This run uses the ASAP7 PDK with modified .lib files. The gates' delay, capacitance and power values were changed, so the results differ from those of the original ASAP7. The other PDK files (.lef, .gds, wire RC) are unchanged.

## config.mk

```make
export PLATFORM = asap7
export DESIGN_NAME = dmem_arbiter
export DESIGN_NICKNAME = d
export VERILOG_FILES = /design/src/rtl/dmem_arbiter_pkg.sv /design/src/rtl/dmem_arb_rsp.sv /design/src/rtl/dmem_arbiter.sv
export SDC_FILE = /design/constraint.sdc
export NUM_CORES = 1
export LEC_CHECK = 0
export ABC_AREA = 1
export BUFFER_PORTS_ARGS = -buffer_cell BUFx2_ASAP7_75t_R
export CORE_UTILIZATION = 31
export CORNER = WC
export CTS_CLUSTER_SIZE = 28
export DETAILED_ROUTE_END_ITERATION = 8
export PLACE_DENSITY = 0.67
export REMOVE_ABC_BUFFERS = 1
export SLEW_MARGIN = 20
export SYNTH_ARGS = -nofsm -noshare
export SYNTH_HDL_FRONTEND = slang
export SYNTH_SLANG_ARGS = --single-unit
export WC_NLDM_LIB_FILES = /design/modified/asap7sc7p5t_AO_RVT_SS_nldm_211120.lib /design/modified/asap7sc7p5t_INVBUF_RVT_SS_nldm_220122.lib /design/modified/asap7sc7p5t_OA_RVT_SS_nldm_211120.lib /design/modified/asap7sc7p5t_SIMPLE_RVT_SS_nldm_211120.lib /design/modified/asap7sc7p5t_SEQ_RVT_SS_nldm_220123.lib
```

## constraint.sdc

```tcl
# times in ps, capacitances in fF
create_clock -name clk -period 344 [get_ports clk]
set_input_delay 68.8 -clock clk [delete_from_list [all_inputs] [get_ports clk]]
set_output_delay 68.8 -clock clk [all_outputs]
set_load 2 [all_outputs]
```

## src/rtl/dmem_arbiter_pkg.sv

```systemverilog
// Shared types for the data-memory arbiter.
// Round-robin arbitration is enabled with DMEM_ARB_RR_EN.
package dmem_arbiter_pkg;

  typedef logic [31:0] u32_t;
  typedef logic [3:0]  wrstb_t;

  typedef enum logic [1:0] {
    ARB,
    LOCK_C,
    LOCK_D
  } arb_state_t;

  typedef enum logic {
    PORT_C,
    PORT_D
  } port_id_t;

  typedef struct packed {
    logic valid;
    u32_t rddata;
    logic err;
  } rsp_t;

  function automatic logic in_range(
    input u32_t addr,
    input u32_t limit
  );
    return addr < limit;
  endfunction

endpackage

```

## src/rtl/dmem_arb_rsp.sv

```systemverilog
// Per-port response register: one-cycle pulse after acceptance.
// Errored accesses return zero read data.
module dmem_arb_rsp
  import dmem_arbiter_pkg::*;
(
  input  logic clk,
  input  logic rst_n,
  input  logic cap,
  input  u32_t rddata,
  input  logic err,
  output rsp_t rsp
);

  always_ff @(posedge clk or negedge rst_n) begin
    if (!rst_n) begin
      rsp <= '0;
    end else if (cap) begin
      rsp.valid  <= 1'b1;
      rsp.rddata <= err ? '0 : rddata;
      rsp.err    <= err;
    end else begin
      rsp <= '0;
    end
  end

endmodule

```

## src/rtl/dmem_arbiter.sv

```systemverilog
// Two-port (core/debug) arbiter for the single data-memory port.
// Define DMEM_ARB_RR_EN for round-robin; default is fixed C priority.
module dmem_arbiter
  import dmem_arbiter_pkg::*;
#(
  parameter int unsigned ADDR_LIMIT = 1024
) (
  input  logic   clk,
  input  logic   rst_n,
  input  logic   c_req_valid,
  output logic   c_req_ready,
  input  u32_t   c_req_addr,
  input  u32_t   c_req_wrdata,
  input  wrstb_t c_req_wrstb,
  input  logic   c_req_lock,
  output logic   c_rsp_valid,
  output u32_t   c_rsp_rddata,
  output logic   c_rsp_err,
  input  logic   d_req_valid,
  output logic   d_req_ready,
  input  u32_t   d_req_addr,
  input  u32_t   d_req_wrdata,
  input  wrstb_t d_req_wrstb,
  input  logic   d_req_lock,
  output logic   d_rsp_valid,
  output u32_t   d_rsp_rddata,
  output logic   d_rsp_err,
  output u32_t   m_addr,
  output u32_t   m_wrdata,
  output wrstb_t m_wrstb,
  input  u32_t   m_rddata
);

  localparam u32_t LIMIT = u32_t'(ADDR_LIMIT);

  arb_state_t state;
  arb_state_t state_nxt;
  logic       gnt_c;
  logic       gnt_d;
  logic       c_ok;
  logic       d_ok;
  logic       prefer_d;
  rsp_t       c_rsp;
  rsp_t       d_rsp;

  assign c_ok = in_range(c_req_addr, LIMIT);
  assign d_ok = in_range(d_req_addr, LIMIT);

`ifdef DMEM_ARB_RR_EN
  port_id_t last_gnt;

  always_ff @(posedge clk or negedge rst_n) begin
    if (!rst_n) begin
      last_gnt <= PORT_D;
    end else if (gnt_c) begin
      last_gnt <= PORT_C;
    end else if (gnt_d) begin
      last_gnt <= PORT_D;
    end
  end

  assign prefer_d = (last_gnt == PORT_C);
`else
  assign prefer_d = 1'b0;
`endif

  // Ready is gated by reset so nothing is granted while rst_n is low.
  always_comb begin
    gnt_c = 1'b0;
    gnt_d = 1'b0;
    if (rst_n) begin
      unique case (state)
        ARB: begin
          if (c_req_valid && d_req_valid) begin
            gnt_c = !prefer_d;
            gnt_d = prefer_d;
          end else begin
            gnt_c = c_req_valid;
            gnt_d = d_req_valid;
          end
        end
        LOCK_C: gnt_c = c_req_valid;
        LOCK_D: gnt_d = d_req_valid;
        default: ;
      endcase
    end
  end

  assign c_req_ready = gnt_c;
  assign d_req_ready = gnt_d;

  always_comb begin
    state_nxt = state;
    unique case (1'b1)
      gnt_c:   state_nxt = c_req_lock ? LOCK_C : ARB;
      gnt_d:   state_nxt = d_req_lock ? LOCK_D : ARB;
      default: ;
    endcase
  end

  always_ff @(posedge clk or negedge rst_n) begin
    if (!rst_n) begin
      state <= ARB;
    end else begin
      state <= state_nxt;
    end
  end

  always_comb begin
    m_addr   = '0;
    m_wrdata = '0;
    m_wrstb  = '0;
    unique case (1'b1)
      gnt_c: begin
        m_addr   = c_req_addr;
        m_wrdata = c_req_wrdata;
        m_wrstb  = c_ok ? c_req_wrstb : '0;
      end
      gnt_d: begin
        m_addr   = d_req_addr;
        m_wrdata = d_req_wrdata;
        m_wrstb  = d_ok ? d_req_wrstb : '0;
      end
      default: ;
    endcase
  end

  dmem_arb_rsp u_c_rsp (
    .clk    (clk),
    .rst_n  (rst_n),
    .cap    (gnt_c),
    .rddata (m_rddata),
    .err    (!c_ok),
    .rsp    (c_rsp)
  );

  dmem_arb_rsp u_d_rsp (
    .clk    (clk),
    .rst_n  (rst_n),
    .cap    (gnt_d),
    .rddata (m_rddata),
    .err    (!d_ok),
    .rsp    (d_rsp)
  );

  assign c_rsp_valid  = c_rsp.valid;
  assign c_rsp_rddata = c_rsp.rddata;
  assign c_rsp_err    = c_rsp.err;
  assign d_rsp_valid  = d_rsp.valid;
  assign d_rsp_rddata = d_rsp.rddata;
  assign d_rsp_err    = d_rsp.err;

endmodule
```

## asap7_excerpts/config.mk

```make
# Some lines of asap7/config.mk
# A value set with ?= is a default, which the design's own settings replace.
export DONT_USE_CELLS          = *x1p*_ASAP7* *xp*_ASAP7*
export DONT_USE_CELLS          += SDF* ICG*
export PLACE_DENSITY ?= 0.60
export MIN_ROUTING_LAYER       ?= M2
export MIN_CLK_ROUTING_LAYER   ?= M4
export MAX_ROUTING_LAYER       ?= M7
```

## asap7_excerpts/tech.lef

```lef
# Some lines of asap7/lef/asap7_tech_1x_201209.lef
LAYER M2
  TYPE ROUTING ;
  DIRECTION HORIZONTAL ;
  WIDTH 0.018 ;
  PITCH 0.045 0.036 ;
END M2
LAYER M3
  TYPE ROUTING ;
  DIRECTION VERTICAL ;
  PITCH 0.036 ;
  WIDTH 0.018 ;
END M3
LAYER M4
  TYPE ROUTING ;
  DIRECTION HORIZONTAL ;
  PITCH 0.048 ;
  WIDTH 0.024 ;
END M4
LAYER M5
  TYPE ROUTING ;
  DIRECTION VERTICAL ;
  PITCH 0.048 ;
  WIDTH 0.024 ;
END M5
LAYER M6
  TYPE ROUTING ;
  DIRECTION HORIZONTAL ;
  PITCH 0.064 ;
  WIDTH 0.032 ;
END M6
LAYER M7
  TYPE ROUTING ;
  DIRECTION VERTICAL ;
  PITCH 0.064 ;
  WIDTH 0.032 ;
  TYPE ROUTING ;
  DIRECTION VERTICAL ;
END M7
# Some lines of asap7/lef/asap7sc7p5t_28_R_1x_220121a.lef
SITE asap7sc7p5t
  CLASS CORE ;
  SIZE 0.054 BY 0.270 ;
END asap7sc7p5t
```

## asap7_excerpts/setRC.tcl

```tcl
# Some lines of asap7/setRC.tcl
# Resistance in kohm and capacitance in fF, per um of wire. Final timing uses extracted values instead.
set_layer_rc -layer M2 -resistance 4.62311E-02 -capacitance 1.84542E-01
set_layer_rc -layer M3 -resistance 3.63251E-02 -capacitance 1.53955E-01
set_layer_rc -layer M4 -resistance 2.03083E-02 -capacitance 1.89434E-01
set_layer_rc -layer M5 -resistance 1.93005E-02 -capacitance 1.71593E-01
set_layer_rc -layer M6 -resistance 1.18619E-02 -capacitance 1.76146E-01
set_layer_rc -layer M7 -resistance 1.25311E-02 -capacitance 1.47030E-01
set_wire_rc -signal -resistance 3.23151E-02 -capacitance 1.73323E-01
set_wire_rc -clock -resistance 5.13971E-02 -capacitance 1.44549E-01
```

## asap7_excerpts/modified/cells.lib

```liberty
/* Modified .lib (not the original ASAP7 values) */
/* An excerpt, not the whole library; the values are the modified ones that the flow read. Cells:
   for some kinds of gate, the type with the most total area after synthesis (run 1). It also covers
   part of the worst setup path after synthesis (run 1). Delay tables are given for some arcs of
   that path, cut to the rows and columns near its slews and loads. Where several tables fit an
   arc's edges, the slowest sets its delay; tables that set no delay on this path are left out. The
   other tables are samples, cut to their first index points. All files have the units and
   conditions of the first. Everything else is left out. */
/* /design/modified/asap7sc7p5t_AO_RVT_SS_nldm_211120.lib (modified) */
library (asap7sc7p5t_AO_RVT_SS_nldm_211120) {
  delay_model : table_lookup;
  capacitive_load_unit (1,ff);
  leakage_power_unit : "1pW";
  time_unit : "1ps";
  voltage_unit : "1V";
  nom_voltage : 0.63;
  lu_table_template (delay_template_7x7_x1) {
    variable_1 : input_net_transition;
    variable_2 : total_output_net_capacitance;
  }
  power_lut_template (power_template_7x7_x1) {
    variable_1 : input_transition_time;
    variable_2 : total_output_net_capacitance;
  }
  cell (AO32x1_ASAP7_75t_R) {
    area : 0.11664;
    leakage_power () {
      value : 4006.65;
    }
    pin (Y) {
      direction : output;
      function : "(A1 * A2 * A3) + (B1 * B2)";
      max_capacitance : 46.08;
      timing () {
        related_pin : "A2";
        timing_sense : positive_unate;
        timing_type : combinational;
        when : "(A1 * A3 * B1 * !B2)";
        cell_rise (delay_template_7x7_x1) {
          index_1 ("20, 40");
          index_2 ("0.72, 1.44, 2.88");
          values ( \
            "33.6478, 39.0742, 48.5315", \
            "38.1783, 43.6263, 53.0903" \
          );
        }
      }
      internal_power () {
        related_pin : "B2";
        when : "(!A1 * !A2 * !A3 * B1)";
        rise_power (power_template_7x7_x1) {
          index_1 ("5, 10");
          index_2 ("0.72, 1.44");
          values ( \
            "0.0747709, 0.0770781", \
            "0.0734964, 0.0758996" \
          );
        }
      }
    }
    pin (A1) {
      direction : input;
      capacitance : 0.569713;
    }
    pin (A2) {
      direction : input;
      capacitance : 0.467082;
    }
    pin (A3) {
      direction : input;
      capacitance : 0.526008;
    }
    pin (B1) {
      direction : input;
      capacitance : 0.506778;
    }
    pin (B2) {
      direction : input;
      capacitance : 0.455175;
    }
  }
}
/* /design/modified/asap7sc7p5t_INVBUF_RVT_SS_nldm_220122.lib (modified) */
library (asap7sc7p5t_INVBUF_RVT_SS_nldm_211120) {
  lu_table_template (delay_template_7x7_x1) {
    variable_1 : input_net_transition;
    variable_2 : total_output_net_capacitance;
  }
  cell (BUFx12f_ASAP7_75t_R) {
    area : 0.26244;
    leakage_power () {
      value : 18783.6;
    }
    pin (Y) {
      direction : output;
      function : "A";
      max_capacitance : 368.64;
    }
    pin (A) {
      direction : input;
      capacitance : 2.02348;
    }
  }
  cell (BUFx2_ASAP7_75t_R) {
    area : 0.0729;
    pin (Y) {
      direction : output;
      function : "A";
      max_capacitance : 92.16;
      timing () {
        related_pin : "A";
        timing_sense : positive_unate;
        timing_type : combinational;
        cell_rise (delay_template_7x7_x1) {
          index_1 ("10, 20, 40");
          index_2 ("1.44, 2.88, 5.76");
          values ( \
            "24.7259, 29.7281, 38.7156", \
            "28.1032, 33.0602, 42.1495", \
            "34.4999, 39.4761, 48.5739" \
          );
        }
      }
    }
    pin (A) {
      direction : input;
      capacitance : 0.471045;
    }
  }
  cell (INVx1_ASAP7_75t_R) {
    area : 0.04374;
    leakage_power () {
      value : 1074.88;
    }
    pin (Y) {
      direction : output;
      function : "!A";
      max_capacitance : 46.08;
    }
    pin (A) {
      direction : input;
      capacitance : 0.682944;
    }
  }
  cell (INVx2_ASAP7_75t_R) {
    area : 0.05832;
    pin (Y) {
      direction : output;
      function : "!A";
      max_capacitance : 92.16;
      timing () {
        related_pin : "A";
        timing_sense : negative_unate;
        timing_type : combinational;
        cell_rise (delay_template_7x7_x1) {
          index_1 ("40, 80");
          index_2 ("1.44, 2.88, 5.76");
          values ( \
            "26.7453, 36.4601, 50.6303", \
            "35.3322, 48.7911, 68.7445" \
          );
        }
      }
    }
    pin (A) {
      direction : input;
      capacitance : 1.30904;
    }
  }
}
/* /design/modified/asap7sc7p5t_OA_RVT_SS_nldm_211120.lib (modified) */
library (asap7sc7p5t_OA_RVT_SS_nldm_211120) {
  lu_table_template (delay_template_7x7_x1) {
    variable_1 : input_net_transition;
    variable_2 : total_output_net_capacitance;
  }
  cell (OA21x2_ASAP7_75t_R) {
    area : 0.10206;
    pin (Y) {
      direction : output;
      function : "(A1 * B) + (A2 * B)";
      max_capacitance : 92.16;
      timing () {
        related_pin : "A1";
        timing_sense : positive_unate;
        timing_type : combinational;
        cell_rise (delay_template_7x7_x1) {
          index_1 ("20, 40");
          index_2 ("1.44, 2.88");
          values ( \
            "30.2554, 35.2284", \
            "35.881, 40.8365" \
          );
        }
      }
    }
    pin (A1) {
      direction : input;
      capacitance : 0.595086;
    }
    pin (A2) {
      direction : input;
      capacitance : 0.629792;
    }
    pin (B) {
      direction : input;
      capacitance : 0.616665;
    }
  }
  cell (OAI22x1_ASAP7_75t_R) {
    area : 0.1458;
    leakage_power () {
      value : 3902.79;
    }
    pin (Y) {
      direction : output;
      function : "(!A1 * !A2) + (!B1 * !B2)";
      max_capacitance : 46.08;
    }
    pin (A1) {
      direction : input;
      capacitance : 1.14419;
    }
    pin (A2) {
      direction : input;
      capacitance : 1.30476;
    }
    pin (B1) {
      direction : input;
      capacitance : 1.0442;
    }
    pin (B2) {
      direction : input;
      capacitance : 1.20463;
    }
  }
}
/* /design/modified/asap7sc7p5t_SIMPLE_RVT_SS_nldm_211120.lib (modified) */
library (asap7sc7p5t_SIMPLE_RVT_SS_nldm_211120) {
  lu_table_template (delay_template_7x7_x1) {
    variable_1 : input_net_transition;
    variable_2 : total_output_net_capacitance;
  }
  power_lut_template (power_template_7x7_x1) {
    variable_1 : input_transition_time;
    variable_2 : total_output_net_capacitance;
  }
  cell (AND2x2_ASAP7_75t_R) {
    area : 0.08748;
    leakage_power () {
      value : 2800.49;
    }
    pin (Y) {
      direction : output;
      function : "(A * B)";
      max_capacitance : 92.16;
      timing () {
        related_pin : "A";
        timing_sense : positive_unate;
        timing_type : combinational;
        cell_rise (delay_template_7x7_x1) {
          index_1 ("5, 10");
          index_2 ("1.44, 2.88");
          values ( \
            "27.1983, 32.6519", \
            "28.5689, 34.0198" \
          );
        }
      }
    }
    pin (A) {
      direction : input;
      capacitance : 0.51462;
    }
    pin (B) {
      direction : input;
      capacitance : 0.563946;
    }
  }
  cell (NAND2x2_ASAP7_75t_R) {
    area : 0.1458;
    leakage_power () {
      value : 3161.67;
    }
    pin (Y) {
      direction : output;
      function : "(!A) + (!B)";
      max_capacitance : 92.16;
      timing () {
        related_pin : "A";
        timing_sense : negative_unate;
        timing_type : combinational;
        cell_rise (delay_template_7x7_x1) {
          index_1 ("5, 10, 20");
          index_2 ("1.44, 2.88");
          values ( \
            "15.4282, 20.333", \
            "17.0726, 22.053", \
            "20.7619, 25.6917" \
          );
        }
      }
    }
    pin (A) {
      direction : input;
      capacitance : 2.22111;
    }
    pin (B) {
      direction : input;
      capacitance : 2.36958;
    }
  }
  cell (NOR3x1_ASAP7_75t_R) {
    area : 0.16038;
    leakage_power () {
      value : 3318.21;
    }
    pin (Y) {
      direction : output;
      function : "(!A * !B * !C)";
      max_capacitance : 46.08;
      timing () {
        related_pin : "A";
        timing_sense : negative_unate;
        timing_type : combinational;
        cell_rise (delay_template_7x7_x1) {
          index_1 ("5, 10");
          index_2 ("0.72, 1.44");
          values ( \
            "12.6456, 17.0276", \
            "13.6154, 18.0448" \
          );
        }
      }
      internal_power () {
        related_pin : "C";
        rise_power (power_template_7x7_x1) {
          index_1 ("5, 10");
          index_2 ("0.72, 1.44");
          values ( \
            "0.333824, 0.333922", \
            "0.332945, 0.3337" \
          );
        }
      }
    }
    pin (A) {
      direction : input;
      capacitance : 1.34795;
    }
    pin (B) {
      direction : input;
      capacitance : 1.30664;
    }
    pin (C) {
      direction : input;
      capacitance : 1.25746;
    }
  }
  cell (TIEHIx1_ASAP7_75t_R) {
    area : 0.04374;
    leakage_power () {
      value : 2.66331;
    }
    pin (H) {
      direction : output;
      function : "1";
    }
  }
}
/* /design/modified/asap7sc7p5t_SEQ_RVT_SS_nldm_220123.lib (modified) */
library (asap7sc7p5t_SEQ_RVT_SS_nldm_220123) {
  lu_table_template (delay_template_7x7) {
    variable_1 : input_net_transition;
    variable_2 : total_output_net_capacitance;
  }
  power_lut_template (passive_power_template_7x1) {
    variable_1 : input_transition_time;
  }
  cell (DFFASRHQNx1_ASAP7_75t_R) {
    area : 0.37908;
    leakage_power () {
      value : 5686.23;
    }
    pin (QN) {
      direction : output;
      function : "IQN";
      max_capacitance : 46.08;
      timing () {
        related_pin : "CLK";
        timing_sense : non_unate;
        timing_type : rising_edge;
        cell_fall (delay_template_7x7) {
          index_1 ("5, 10");
          index_2 ("1.44, 2.88");
          values ( \
            "97.7713, 113.244", \
            "99.7912, 115.268" \
          );
        }
      }
    }
    pin (CLK) {
      direction : input;
      capacitance : 0.390584;
      internal_power () {
        when : "(!D * !RESETN * !SETN * !QN)";
        rise_power (passive_power_template_7x1) {
          index_1 ("5, 10");
          values ( \
            "0.216513, 0.21491" \
          );
        }
      }
    }
    pin (D) {
      direction : input;
      capacitance : 0.47503;
    }
    pin (RESETN) {
      direction : input;
      capacitance : 0.633622;
    }
    pin (SETN) {
      direction : input;
      capacitance : 0.923769;
    }
    ff (IQN,IQNN) {
      clear : "!SETN";
      clocked_on : "CLK";
      next_state : "!D";
      preset : "!RESETN";
    }
  }
}
```

# results with the modified .lib
# Cells and area after synthesis (run 1), for the excerpt's cell types
synth_cell_usage:
  columns: ["lib_cell", "count", "area_um2"]
  rows:
  - ["DFFASRHQNx1", 70, 26.536]
  - ["NOR3x1", 64, 10.264]
  - ["AO32x1", 64, 7.465]
  - ["INVx1", 101, 4.418]
  - ["BUFx12f", 7, 1.837]
  - ["BUFx2", 21, 1.531]
  - ["NAND2x2", 8, 1.166]
  - ["OAI22x1", 4, 0.583]
  - ["AND2x2", 4, 0.350]
  - ["INVx2", 2, 0.117]
  - ["OA21x2", 1, 0.102]
  - ["TIEHIx1", 1, 0.044]
  - ["types not in the excerpt (9)", 51, 5.992]
  - ["all cells", 398, 60.405]

# Slew, load and delay along the worst setup path after synthesis (run 1)
# No wires, ideal clock.
synth_path_start:
  path_kind: "reg-to-output"
  launch_clk_at_ps: 0.0
synth_arcs:
  columns: ["lib_cell", "arc", "edge_in_out", "input_slew_ps", "fanout", "load_fF", "arc_delay_ps", "out_arrival_ps"]
  rows:
  - ["DFFASRHQNx1", "CLK to QN", "rise to fall", 0.0, 2, 1.88, 100.5, 100.5]
  - ["INVx2", "A to Y", "fall to rise", 54.0, 2, 1.22, 28.1, 128.6]
  - ["OA21x2", "A1 to Y", "rise to rise", 33.3, 3, 1.51, 34.2, 162.8]
  - ["BUFx2", "A to Y", "rise to rise", 17.4, 10, 4.85, 38.4, 201.2]
  - ["BUFx2", "A to Y", "rise to rise", 37.6, 10, 4.67, 44.4, 245.6]
  - ["AO32x1", "A2 to Y", "rise to rise", 36.7, 1, 2.00, 46.6, 292.1]
synth_path_end:
  t_arrival_ps: 292.1
  required_time_ps: 275.2
  setup_slack_ps: -16.9

# results with the modified .lib
==> impl_metrics.py, run 1 <==
metrics = {
    "clock_network": {
        "tritoncts_clock_tree": "built",
        "clock_tree.buffer_depth": 2,
        "insertion_delay_ps": 82,
        "cts-root-buf": "BUFx4_ASAP7_75t_R",
        "clock_sink_count": 70,
        "clock_buffer_count_from_cts": 9,
        "h_tree_depth": 3,
        "clkSlewWorstSetupHoldPaths_ps": 31,
    },
    "logic_synthesis": {
        "number_of_warnings_printed_during_yosys_synthesis": 1,
        "synth_sequential_area_ratio": 0.439,
        "synth-main-ff-cell": "DFFASRHQNx1_ASAP7_75t_R",
        "synth_register_bits": 70,
        "yosys.area.top_type_share": 0.439,
        "ys_async_sr_fraction": 1.00,
        "synth.lib_cells_used.distinct": 21,
        "post_synth.cell_area_avg_um2": 0.152,
        "synth.top_cells.by_count": "INVx1_ASAP7_75t_R, DFFASRHQNx1_ASAP7_75t_R, AO32x1_ASAP7_75t_R, NOR3x1_ASAP7_75t_R, BUFx2_ASAP7_75t_R",
        "yosys.area.top_type": "DFFASRHQNx1_ASAP7_75t_R",
        "syn_area_um2": 60.4,
        "yosys.cell_count.top_type": "INVx1_ASAP7_75t_R",
        "netlist_instances": 398,
        "synthTopCellsByArea": "DFFASRHQNx1_ASAP7_75t_R, NOR3x1_ASAP7_75t_R, AO32x1_ASAP7_75t_R",
    },
    "cells_and_area": {
        "areaGrowthSynthToFinish_pct": 55.1,
        "layout.core_utilization": 0.488,
        "drive_above_1_share": 0.506,
        "postLayoutCellArea_um2": 93.7,
        "insertedDiodeCount": 0,
        "fin_cells": 897,
        "finish.net_count": 964,
    },
    "worst_setup_path": {
        "timing.critical_path.arrival_ps": 390,
        "worstSetupPathType": "reg -> out",
        "critPathCaptureType": "output port",
        "crit_slowest_cell": "DFFASRHQNx1_ASAP7_75t_R",
        "worst_ep_required_time_ps": 275,
        "worst-path-max-fanout": 33,
        "timing.rr.end": "u_d_rsp.rsp[16]$_DFF_PN0_",
        "timing.critical_path.max_delay_family": "flip-flops",
        "worstRegToRegCells": 9,
        "max_stage_delay_ps": 114,
        "critPathBufInv": 3,
        "startpoint_types": "flop",
        "crit_chain": "INVx2, OA21x2, BUFx16f, AO32x1, BUFx3",
        "critical_path.reg2reg.startpoint": "state[1]$_DFFE_PN0P_",
        "reg2reg_setup_slack_ps": -88,
    },
    "pwr": {
        "power.net_switching_mw": 0.193,
        "part_of_the_total_power_dissipated_in_the_clock_network": 0.260,
        "cellLeakagePower_nw": 1870,
        "internal_power_mw": 0.282,
        "combinationalPowerShare": 0.497,
        "power.share.sequential": 0.243,
        "sw_frac_of_total": 0.405,
        "power_per_cell_area_nw_per_um2": 5090,
        "vdd.ir_drop.worst_mv": 1.48,
    },
    "global_routing": {
        "overall_global_routing_resource_usage": 0.0955,
        "grt_first_pass_wirelength_mm": 2.95,
        "grt_start_max_net_pins": 49,
        "vias_in_the_first_global_route": 5425,
        "gr-total-overflow": 0,
    },
    "drt": {
        "ant_nets": 0,
        "dr.pass1.iters": 4,
        "detailedRoute.firstIterationViolations": 206,
        "vias_per_cell": 6.10,
        "m4RoutedLength_um": 373,
        "sum_of_routed_wire_segments_on_m2_um": 588,
        "routed_wl_mm": 2.03,
        "routed_wire_length_per_instance_um": 2.26,
        "via_count": 5470,
        "detailroute.wirelength.m3_um": 958,
        "remaining_drc_errors": 0,
    },
    "timing": {
        "final_cycle_share": 1.33,
        "timing_hold_violations_final": 0,
        "setup_ws_ps": -114,
        "max_freq_mhz": 2180,
        "layout_min_cycle_time_ps": 458,
        "slew_headroom": 0.406,
        "timing.final.setup_violations": 108,
        "worst_clock_skew_ps": 5.73,
        "final_max_slew_viol_count": 0,
        "fin_tns_setup_ps": -10196,
        "rsz_0062_raised_after_global_routing": "true",
        "max_slew.worst_pin.slew_ps": 190,
    },
    "die": {
        "die_footprint_um2": 255,
        "floorplan.die.height_um": 16.0,
        "floorplan.core_area_um2": 192,
        "pin_count": 312,
        "placementRows": 51,
        "initial_utilization": 0.315,
        "die_x_um": 16.0,
    },
    "hold_path": {
        "min_delay_worst_endpoint": "state[0]$_DFFE_PN0P_",
        "hold-path-cell-count": 2,
        "start_point_of_the_worst_min_delay_path": "c_req_lock",
        "hold_path.class": "in -> reg",
    },
    "status": {
        "violations": "negative setup slack",
        "run_status": "finished with violations",
    },
    "flow_run": {
        "drv_cap": 0,
    },
    "placement": {
        "placed_insts": 870,
        "place_hpwl_mm": 1.68,
        "postPlaceCellArea_um2": 88.0,
        "io_buffers": 311,
        "final_weighted_congestion_in_routability_driven_placement": 0.647,
    },
}
-- power by group through the flow --
| stage | clock, mW | combinational (mW) | sequential, mW |
|---|---|---|---|
| after floorplan | 0 | 0.104 | 0.119 |
| after global routing | 0.132 | 0.247 | 0.116 |
| after global placement | 0 | 0.196 | 0.119 |
| after CTS | 0.126 | 0.228 | 0.116 |
| final | 0.124 | 0.237 | 0.116 |
| after detailed placement | 0 | 0.196 | 0.119 |
-- kinds of logic (layout without fill, tap and decap cells) --
| family | Yosys count | in the layout | synth area share |
|---|---|---|---|
| AO/OA/AOI/OAI | 71 | 71 | 0.138 |
| buffers and inverters | 139 | 467 | 0.146 |
| flip-flops | 70 | 70 | 0.439 |
| other | 1 | 70 | 0.000724 |
| AND/OR/NAND/NOR | 117 | 117 | 0.277 |
-- per-stage QoR --
stage | hold WS (ps) | power (mW) | setup slack [ps]
3_3_place_gp | 59.6 | 0.315 | -44.7
4_1_cts | 4.44 | 0.470 | -117
6_report | 7.63 | 0.477 | -114
5_1_grt | 2.03 | 0.495 | -133
3_5_place_dp | 59.6 | 0.315 | -46.8
2_1_floorplan | 38.0 | 0.223 | -527
-- worst reg2reg max path, stage delays in order, from the launching register on --
cell and delay (ps):
DFFASRHQNx1_ASAP7_75t_R 114, INVx2_ASAP7_75t_R 29, OA21x2_ASAP7_75t_R 47, AND2x6_ASAP7_75t_R 51, BUFx3_ASAP7_75t_R 32, BUFx6f_ASAP7_75t_R 20, BUFx6f_ASAP7_75t_R 25, INVx8_ASAP7_75t_R 25
BUFx12f_ASAP7_75t_R 34, NOR3x1_ASAP7_75t_R 22
-- placed cells by master, fill, tap and decap left out, drive strengths merged --
cell / count
BUF: 359
INV: 108
DFFASRHQN: 70
TIEHI: 70
NOR3: 64
AO32: 64
NOR2: 27
NAND2: 16
OAI22: 4
AND2: 4
AND3: 4
NAND3: 2
AO21: 2
OA21: 1
-- sequential cells by signal, indices dropped and copies added, names as in the netlist --
signal and count:
u_c_rsp.rsp 34, u_d_rsp.rsp 34, state 2
-- final cells by class --
type | instances | area, um^2
clock buffers | 12 | 1.50
clock inverters | 4 | 0.262
fillers | 985 | 98.2
inverters | 104 | 4.72
multi-input cells | 188 | 25.4
flip-flops and latches | 70 | 26.5
well taps | 102 | 2.97
tie cells | 70 | 3.06
repair buffers | 347 | 29.3
-- layer usage --
metal  vias up  share of wire  GRT usage
M4         131           0.18     0.0718
M5           0          0.055     0.0264
M1        2042              -          -
M3         543           0.47      0.195
M6           0              0          0
M2        2754           0.29      0.175
M7           -              0          0
-- how the worst max path moves through the flow --
| stage | to | slack [ps] | from | depth (start not counted) |
|---|---|---|---|---|
| global placement | m_wrdata[18] | -45 | state[1]$_DFFE_PN0P_ | 5 |
| floorplan | u_c_rsp.rsp[10]$_DFF_PN0_ | -527 | state[1]$_DFFE_PN0P_ | 3 |
| finish | m_wrdata[22] | -114 | state[1]$_DFFE_PN0P_ | 5 |
| detailed placement | m_wrdata[22] | -47 | state[1]$_DFFE_PN0P_ | 5 |
| global route | m_wrstb[2] | -133 | state[1]$_DFFE_PN0P_ | 6 |
| CTS | m_wrstb[0] | -117 | state[1]$_DFFE_PN0P_ | 6 |
-- timing repair --
action / CTS / global route
cloned: 4 / 0
hold buffers: 2 / 0
gates resized for setup: 69 / 37
endpoints found under the setup margin: 133 / 134
hold endpoints to repair: 1 / 0
pin swaps: 2 / 5
setup buffers: 3 / 2
Note: power is estimated with default switching activity, not from simulation.
==> inputs of run 2 (changes only) <==
--- a/config.mk
+++ b/config.mk
@@ -9,7 +9,7 @@
 export BUFFER_PORTS_ARGS = -buffer_cell BUFx2_ASAP7_75t_R
 export CORE_UTILIZATION = 31
 export CORNER = WC
-export CTS_CLUSTER_SIZE = 28
+export CTS_CLUSTER_SIZE = 12
 export DETAILED_ROUTE_END_ITERATION = 8
 export PLACE_DENSITY = 0.67
 export REMOVE_ABC_BUFFERS = 1
@@ -17,4 +17,5 @@
 export SYNTH_ARGS = -nofsm -noshare
 export SYNTH_HDL_FRONTEND = slang
 export SYNTH_SLANG_ARGS = --single-unit
+export TNS_END_PERCENT = 30
 export WC_NLDM_LIB_FILES = /design/modified/asap7sc7p5t_AO_RVT_SS_nldm_211120.lib /design/modified/asap7sc7p5t_INVBUF_RVT_SS_nldm_220122.lib /design/modified/asap7sc7p5t_OA_RVT_SS_nldm_211120.lib /design/modified/asap7sc7p5t_SIMPLE_RVT_SS_nldm_211120.lib /design/modified/asap7sc7p5t_SEQ_RVT_SS_nldm_220123.lib
# results with the modified .lib
==> run 2 against run 1 <==
  * The flow still finishes with violations (negative setup slack)
  * Global-route usage fell by 0.19 points
  * Register-to-register slack better by 30 ps
  * Maximum frequency decreased by 0.81%
  * Sequential power is essentially flat
  * Worst hold slack hardly changed
  * Count of clock-buffer cells in the layout unchanged
  * Design area shrank 1.7%
==> impl_metrics.py, run 2 (synthesized netlist as in run 1, its figures left out) <==
metrics = {
    "clock_network": {
        "h_tree_depth": 3,
        "clkSlewWorstSetupHoldPaths_ps": 31,
        "clock_tree.buffer_depth": 2,
        "insertion_delay_ps": 82,
        "clock_buffer_count_from_cts": 9,
        "tritoncts_clock_tree": "built",
        "cts-root-buf": "BUFx4_ASAP7_75t_R",
        "clock_sink_count": 70,
    },
    "die": {
        "floorplan.die.height_um": 16.0,
        "die_x_um": 16.0,
        "die_footprint_um2": 255,
        "pin_count": 312,
        "floorplan.core_area_um2": 192,
        "placementRows": 51,
        "initial_utilization": 0.315,
    },
    "global_routing": {
        "grt_start_max_net_pins": 57,
        "overall_global_routing_resource_usage": 0.0936,
        "vias_in_the_first_global_route": 5390,
        "grt_first_pass_wirelength_mm": 2.91,
        "gr-total-overflow": 0,
    },
    "worst_setup_path": {
        "critPathCaptureType": "output port",
        "max_stage_delay_ps": 114,
        "startpoint_types": "flop",
        "crit_chain": "AND3x2, BUFx10, AO32x1, BUFx3",
        "timing.critical_path.arrival_ps": 393,
        "worstSetupPathType": "reg -> out",
        "worst_ep_required_time_ps": 275,
        "crit_slowest_cell": "DFFASRHQNx1_ASAP7_75t_R",
        "worst-path-max-fanout": 56,
    },
    "drt": {
        "ant_nets": 0,
        "detailedRoute.firstIterationViolations": 247,
        "via_count": 5403,
        "remaining_drc_errors": 0,
        "dr.pass1.iters": 4,
        "routed_wl_mm": 2.00,
        "vias_per_cell": 6.06,
        "routed_wire_length_per_instance_um": 2.24,
    },
    "timing": {
        "slew_headroom": 0.391,
        "rsz_0062_raised_after_global_routing": "true",
        "timing.final.setup_violations": 103,
        "worst_clock_skew_ps": 5.69,
        "max_freq_mhz": 2160,
        "timing_hold_violations_final": 0,
        "fin_tns_setup_ps": -9313,
        "final_cycle_share": 1.34,
        "setup_ws_ps": -118,
        "layout_min_cycle_time_ps": 462,
        "final_max_slew_viol_count": 0,
        "max_slew.worst_pin.slew_ps": 195,
    },
    "placement": {
        "place_hpwl_mm": 1.68,
        "final_weighted_congestion_in_routability_driven_placement": 0.647,
        "placed_insts": 870,
        "io_buffers": 311,
    },
    "cells_and_area": {
        "layout.core_utilization": 0.480,
        "areaGrowthSynthToFinish_pct": 52.5,
        "fin_cells": 892,
        "insertedDiodeCount": 0,
        "finish.net_count": 959,
        "drive_above_1_share": 0.503,
        "most-common-layout-cells": "BUFx2_ASAP7_75t_R, INVx1_ASAP7_75t_R, BUFx3_ASAP7_75t_R, DFFASRHQNx1_ASAP7_75t_R, TIEHIx1_ASAP7_75t_R",
        "mostFrequentLayoutCell": "BUFx2_ASAP7_75t_R",
        "top_regs": "u_c_rsp.rsp: 34 flops, u_d_rsp.rsp: 34 flops, state: 2 flops",
    },
    "hold_path": {
        "hold_path.class": "in -> reg",
    },
    "pwr": {
        "vdd.ir_drop.worst_mv": 1.47,
        "cellLeakagePower_nw": 1790,
        "power_per_cell_area_nw_per_um2": 5050,
    },
    "status": {
        "violations": "negative setup slack",
        "run_status": "finished with violations",
    },
    "flow_run": {
        "drv_cap": 0,
    },
}
-- run 2: cell count changes in the layout (fill, tap and decap cells not counted) --
cell	change
INVx5_ASAP7_75t_R	+1
BUFx12f_ASAP7_75t_R	-7
BUFx10_ASAP7_75t_R	+1
BUFx3_ASAP7_75t_R	+1
INVx8_ASAP7_75t_R	-1
-- run 2: report_power, final --
group          total (mW)  switching [mW]  internal (mW)
Combinational       0.225           0.126         0.0982
Sequential          0.116         0.00247          0.113
Clock               0.124          0.0622         0.0619
Total               0.465           0.190          0.273
-- run 2: layout make-up --
class / count / area [um^2]
tap: 102 / 2.97
multi-input combinational: 188 / 25.4
clock buffer: 12 / 1.50
inverter: 104 / 4.68
clock inverter: 4 / 0.262
timing repair buffer: 342 / 27.7
fill: 980 / 99.7
sequential: 70 / 26.5
tie: 70 / 3.06
-- run 2: path summary, 6_finish.rpt --
path | start | endpoint | slack (ps) | cells past startpoint
max in group asynchronous | rst_n | u_d_rsp.rsp[0]$_DFF_PN0_ | 177 | 3
hold reg to reg | state[0]$_DFFE_PN0P_ | state[0]$_DFFE_PN0P_ | 141 | 3
setup / recovery | state[1]$_DFFE_PN0P_ | m_wrdata[22] | -118 | 4
setup reg to reg | state[1]$_DFFE_PN0P_ | u_d_rsp.rsp[16]$_DFF_PN0_ | -58 | 7
min in group asynchronous | rst_n | u_c_rsp.rsp[16]$_DFF_PN0_ | 11 | 2
hold / removal | c_req_lock | state[0]$_DFFE_PN0P_ | 8 | 2
-- run 2: what timing repair did --
action,CTS,global route
setup buffers,2,1
pin swaps,2,5
hold buffers,2,0
resized for setup,48,38
setup endpoints to repair,133,136
endpoints found under the hold margin,1,0
gates cloned,1,0
-- run 2: per-stage QoR --
stage          cell area (um^2)  setup slack [ps]  hold WS (ps)  power, mW
2_1_floorplan              59.3              -527          38.0      0.223
3_3_place_gp               88.0             -44.7          59.6      0.315
3_5_place_dp               88.0             -46.8          59.6      0.315
4_1_cts                    91.3              -117          4.44      0.458
5_1_grt                    92.1              -133          2.03      0.482
6_report                   92.1              -118          7.62      0.465
-- run 2: metal layers --
metal,track usage,routed length [um]
M4,0.0716,369
M5,0.0272,115
M3,0.189,936
M6,0,0
M7,0,0
M2,0.172,580
-- run 2: worst max-delay path, delay by kind of cell, from the launching register on --
family                 cells  cell delay, ps
flip-flops                 1             114
buffers and inverters      2              76
AO/OA/AOI/OAI              1              62
AND/OR/NAND/NOR            1              44
==> inputs of run 3 (changes only) <==
--- a/config.mk
+++ b/config.mk
@@ -5,17 +5,18 @@
 export SDC_FILE = /design/constraint.sdc
 export NUM_CORES = 1
 export LEC_CHECK = 0
-export ABC_AREA = 1
 export BUFFER_PORTS_ARGS = -buffer_cell BUFx2_ASAP7_75t_R
 export CORE_UTILIZATION = 31
 export CORNER = WC
 export CTS_CLUSTER_SIZE = 12
 export DETAILED_ROUTE_END_ITERATION = 8
-export PLACE_DENSITY = 0.67
+export PLACE_DENSITY = 0.69
 export REMOVE_ABC_BUFFERS = 1
 export SLEW_MARGIN = 20
 export SYNTH_ARGS = -nofsm -noshare
 export SYNTH_HDL_FRONTEND = slang
+export SYNTH_HIERARCHICAL = 1
+export SYNTH_MINIMUM_KEEP_SIZE = 0
 export SYNTH_SLANG_ARGS = --single-unit
 export TNS_END_PERCENT = 30
 export WC_NLDM_LIB_FILES = /design/modified/asap7sc7p5t_AO_RVT_SS_nldm_211120.lib /design/modified/asap7sc7p5t_INVBUF_RVT_SS_nldm_220122.lib /design/modified/asap7sc7p5t_OA_RVT_SS_nldm_211120.lib /design/modified/asap7sc7p5t_SIMPLE_RVT_SS_nldm_211120.lib /design/modified/asap7sc7p5t_SEQ_RVT_SS_nldm_220123.lib
# results with the modified .lib
==> run 3 against run 2 <==
  * The run still ends with negative setup slack unresolved
  * Sequential power shrank 9%
  * Combinational power shrank 81%
  * Wire length fell by 10%
  * Count of clock-buffer cells in the layout increased by 2
  * Critical endpoint is now m_addr[4]
  * Non-clock buffer count grew 11
  * Sequential cell count unchanged
  * Largest power group is now the clock network
  * Global-route usage grew 0.29 points
  * Clock skew shrank 0.71 ps
  * Clock power is 6% lower
  * Power is 43% lower
==> impl_metrics.py, run 3 <==
metrics = {
    "status": {
        "run_status": "finished with violations",
        "violations": "negative setup slack",
    },
    "logic_synthesis": {
        "synth.lib_cells_used.distinct": 25,
        "ys_async_sr_fraction": 1.00,
        "synthTopCellsByArea": "DFFASRHQNx1_ASAP7_75t_R, AO22x1_ASAP7_75t_R, AND3x2_ASAP7_75t_R",
        "yosys.cell_count.top_type": "DFFASRHQNx1_ASAP7_75t_R",
        "yosys.area.top_type_share": 0.512,
        "number_of_warnings_printed_during_yosys_synthesis": 34,
        "netlist_instances": 336,
        "synth.top_cells.by_count": "DFFASRHQNx1_ASAP7_75t_R, INVx1_ASAP7_75t_R, AO22x1_ASAP7_75t_R, AND3x2_ASAP7_75t_R, BUFx2_ASAP7_75t_R",
        "synth_register_bits": 70,
        "synth-main-ff-cell": "DFFASRHQNx1_ASAP7_75t_R",
        "post_synth.cell_area_avg_um2": 0.154,
        "syn_area_um2": 51.9,
        "synth_sequential_area_ratio": 0.512,
        "yosys.area.top_type": "DFFASRHQNx1_ASAP7_75t_R",
    },
    "pwr": {
        "power_per_cell_area_nw_per_um2": 3080,
        "vdd.ir_drop.worst_mv": 1.44,
        "cellLeakagePower_nw": 2130,
    },
    "worst_setup_path": {
        "worst_ep_required_time_ps": 275,
        "worstSetupPathType": "reg -> out",
        "worst-path-max-fanout": 12,
        "timing.critical_path.arrival_ps": 412,
        "startpoint_types": "flop",
        "critPathCaptureType": "output port",
    },
    "die": {
        "die_x_um": 14.9,
        "pin_count": 312,
        "die_footprint_um2": 223,
        "floorplan.core_area_um2": 164,
        "initial_utilization": 0.317,
        "placementRows": 47,
        "floorplan.die.height_um": 14.9,
    },
    "drt": {
        "vias_per_cell": 6.00,
        "detailroute.wirelength.m3_um": 846,
        "routed_wl_mm": 1.80,
        "routed_wire_length_per_instance_um": 2.14,
        "remaining_drc_errors": 0,
        "via_count": 5025,
        "m4RoutedLength_um": 311,
        "dr.pass1.iters": 4,
        "ant_nets": 0,
        "detailedRoute.firstIterationViolations": 85,
        "maxUsedRoutingLayer": "M5",
        "sum_of_routed_wire_segments_on_m2_um": 515,
    },
    "global_routing": {
        "overall_global_routing_resource_usage": 0.0965,
        "grt_first_pass_wirelength_mm": 2.71,
        "grt_start_max_net_pins": 47,
        "gr-total-overflow": 0,
        "vias_in_the_first_global_route": 5168,
    },
    "hold_path": {
        "hold_path.class": "in -> reg",
    },
    "placement": {
        "place_hpwl_mm": 1.50,
        "io_buffers": 311,
        "final_weighted_congestion_in_routability_driven_placement": 0.587,
        "dp_slack_ps": -166,
        "placed_insts": 811,
        "postPlaceCellArea_um2": 80.2,
    },
    "timing": {
        "timing.final.setup_violations": 135,
        "worst_clock_skew_ps": 4.98,
        "layout_min_cycle_time_ps": 481,
        "final_max_slew_viol_count": 0,
        "setup_ws_ps": -137,
        "max_freq_mhz": 2080,
        "rsz_0062_raised_after_global_routing": "true",
        "slew_headroom": 0.386,
        "timing_hold_violations_final": 0,
        "max_slew.worst_pin.slew_ps": 196,
        "final_cycle_share": 1.40,
    },
    "clock_network": {
        "cts-root-buf": "BUFx4_ASAP7_75t_R",
        "tritoncts_clock_tree": "built",
        "clock_sink_count": 70,
        "clock_tree.buffer_depth": 2,
        "clkSlewWorstSetupHoldPaths_ps": 29,
        "clock_buffer_count_from_cts": 9,
        "h_tree_depth": 3,
        "insertion_delay_ps": 80,
    },
    "cells_and_area": {
        "postLayoutCellArea_um2": 86.5,
        "most-common-layout-cells": "BUFx2_ASAP7_75t_R, DFFASRHQNx1_ASAP7_75t_R, TIEHIx1_ASAP7_75t_R, INVx1_ASAP7_75t_R, AND3x2_ASAP7_75t_R",
        "finish.net_count": 915,
        "drive_above_1_share": 0.609,
        "mostFrequentLayoutCell": "BUFx2_ASAP7_75t_R",
        "areaGrowthSynthToFinish_pct": 66.8,
        "top_regs": "u_c_rsp/rsp: 34 flops, u_d_rsp/rsp: 34 flops, state: 2 flops",
        "layout.core_utilization": 0.528,
        "insertedDiodeCount": 0,
        "fin_cells": 838,
    },
    "flow_run": {
        "drv_cap": 0,
    },
}
-- run 3: cell count changes after synthesis, moves of 4 or more --
cell	change
AO32x2_ASAP7_75t_R	+4
AND3x1_ASAP7_75t_R	+9
AND3x2_ASAP7_75t_R	+60
NOR2x1_ASAP7_75t_R	-7
INVx1_ASAP7_75t_R	-33
NAND2x1_ASAP7_75t_R	-7
AO22x1_ASAP7_75t_R	+64
AO32x1_ASAP7_75t_R	-64
OAI22x1_ASAP7_75t_R	-4
NAND2x2_ASAP7_75t_R	-8
NOR2x2_ASAP7_75t_R	-15
NOR3x1_ASAP7_75t_R	-63
OR4x1_ASAP7_75t_R	+6
-- run 3: critical path, stage by stage, from the launching register on --
cell,delay (ps)
DFFASRHQNx1_ASAP7_75t_R,117
NAND3x1_ASAP7_75t_R,44
AOI21x1_ASAP7_75t_R,22
BUFx6f_ASAP7_75t_R,34
BUFx6f_ASAP7_75t_R,37
AO22x1_ASAP7_75t_R,39
BUFx2_ASAP7_75t_R,33
-- run 3: worst paths after layout --
path	start	end	slack, ps	cells past startpoint
max	state[0]$_DFFE_PN0P_	m_addr[4]	-137	6
min	m_rddata[12]	u_d_rsp/rsp[13]$_DFF_PN0_	5	2
max reg2reg	state[0]$_DFFE_PN0P_	u_d_rsp/rsp[9]$_DFF_PN0_	-36	6
min reg2reg	state[1]$_DFFE_PN0P_	state[1]$_DFFE_PN0P_	150	4
max in group asynchronous	rst_n	u_d_rsp/rsp[7]$_DFF_PN0_	176	3
min in group asynchronous	rst_n	u_d_rsp/rsp[29]$_DFF_PN0_	12	2
-- run 3: cells by family after synthesis --
group / Yosys count / synth area share
simple gates: 95 / 0.186
other cells: 3 / 0.00253
buf+inv: 96 / 0.120
flops: 70 / 0.512
compound gates: 72 / 0.180
-- run 3: metrics by stage --
step	hold slack, ps	TNS (ps)	power [mW]
finish	5.27	-11800	0.266
global route	0.148	-13197	0.276
CTS	1.11	-11816	0.267
detailed placement	89.2	-13477	0.148
global placement	89.2	-13010	0.147
floorplan	38.0	-45796	0.113
-- run 3: area by class of cell --
| cell class | instances | area [um^2] |
|---|---|---|
| well taps | 94 | 2.74 |
| inverters | 70 | 3.18 |
| fillers | 842 | 77.2 |
| multi-input cells | 167 | 19.4 |
| repair buffers | 353 | 30.0 |
| flip-flops and latches | 70 | 26.5 |
| tie cells | 70 | 3.06 |
| clock buffers | 14 | 1.65 |
-- run 3: report_power, final --
part           total [mW]  leakage [nW]  internal, mW  switching [mW]
Sequential          0.105           181         0.105               0
Clock               0.117          47.4        0.0630          0.0545
Combinational      0.0438          1900        0.0230          0.0190
-- run 3: routing by layer --
| metal | vias up | global-route usage |
|---|---|---|
| M3 | 473 | 0.191 |
| M4 | 149 | 0.0707 |
| M7 | - | 0 |
| M1 | 1891 | - |
| M5 | 0 | 0.0435 |
| M2 | 2512 | 0.171 |
| M6 | 0 | 0 |
-- run 3: what timing repair did --
| item | in CTS | in global routing |
|---|---|---|
| gates cloned | 5 | 0 |
| hold buffers | 1 | 4 |
| setup buffers | 3 | 1 |
| endpoints found under the hold margin | 5 | 7 |
| pin swaps | 50 | 23 |
| gates resized for setup | 84 | 14 |
| setup endpoints to repair | 135 | 136 |
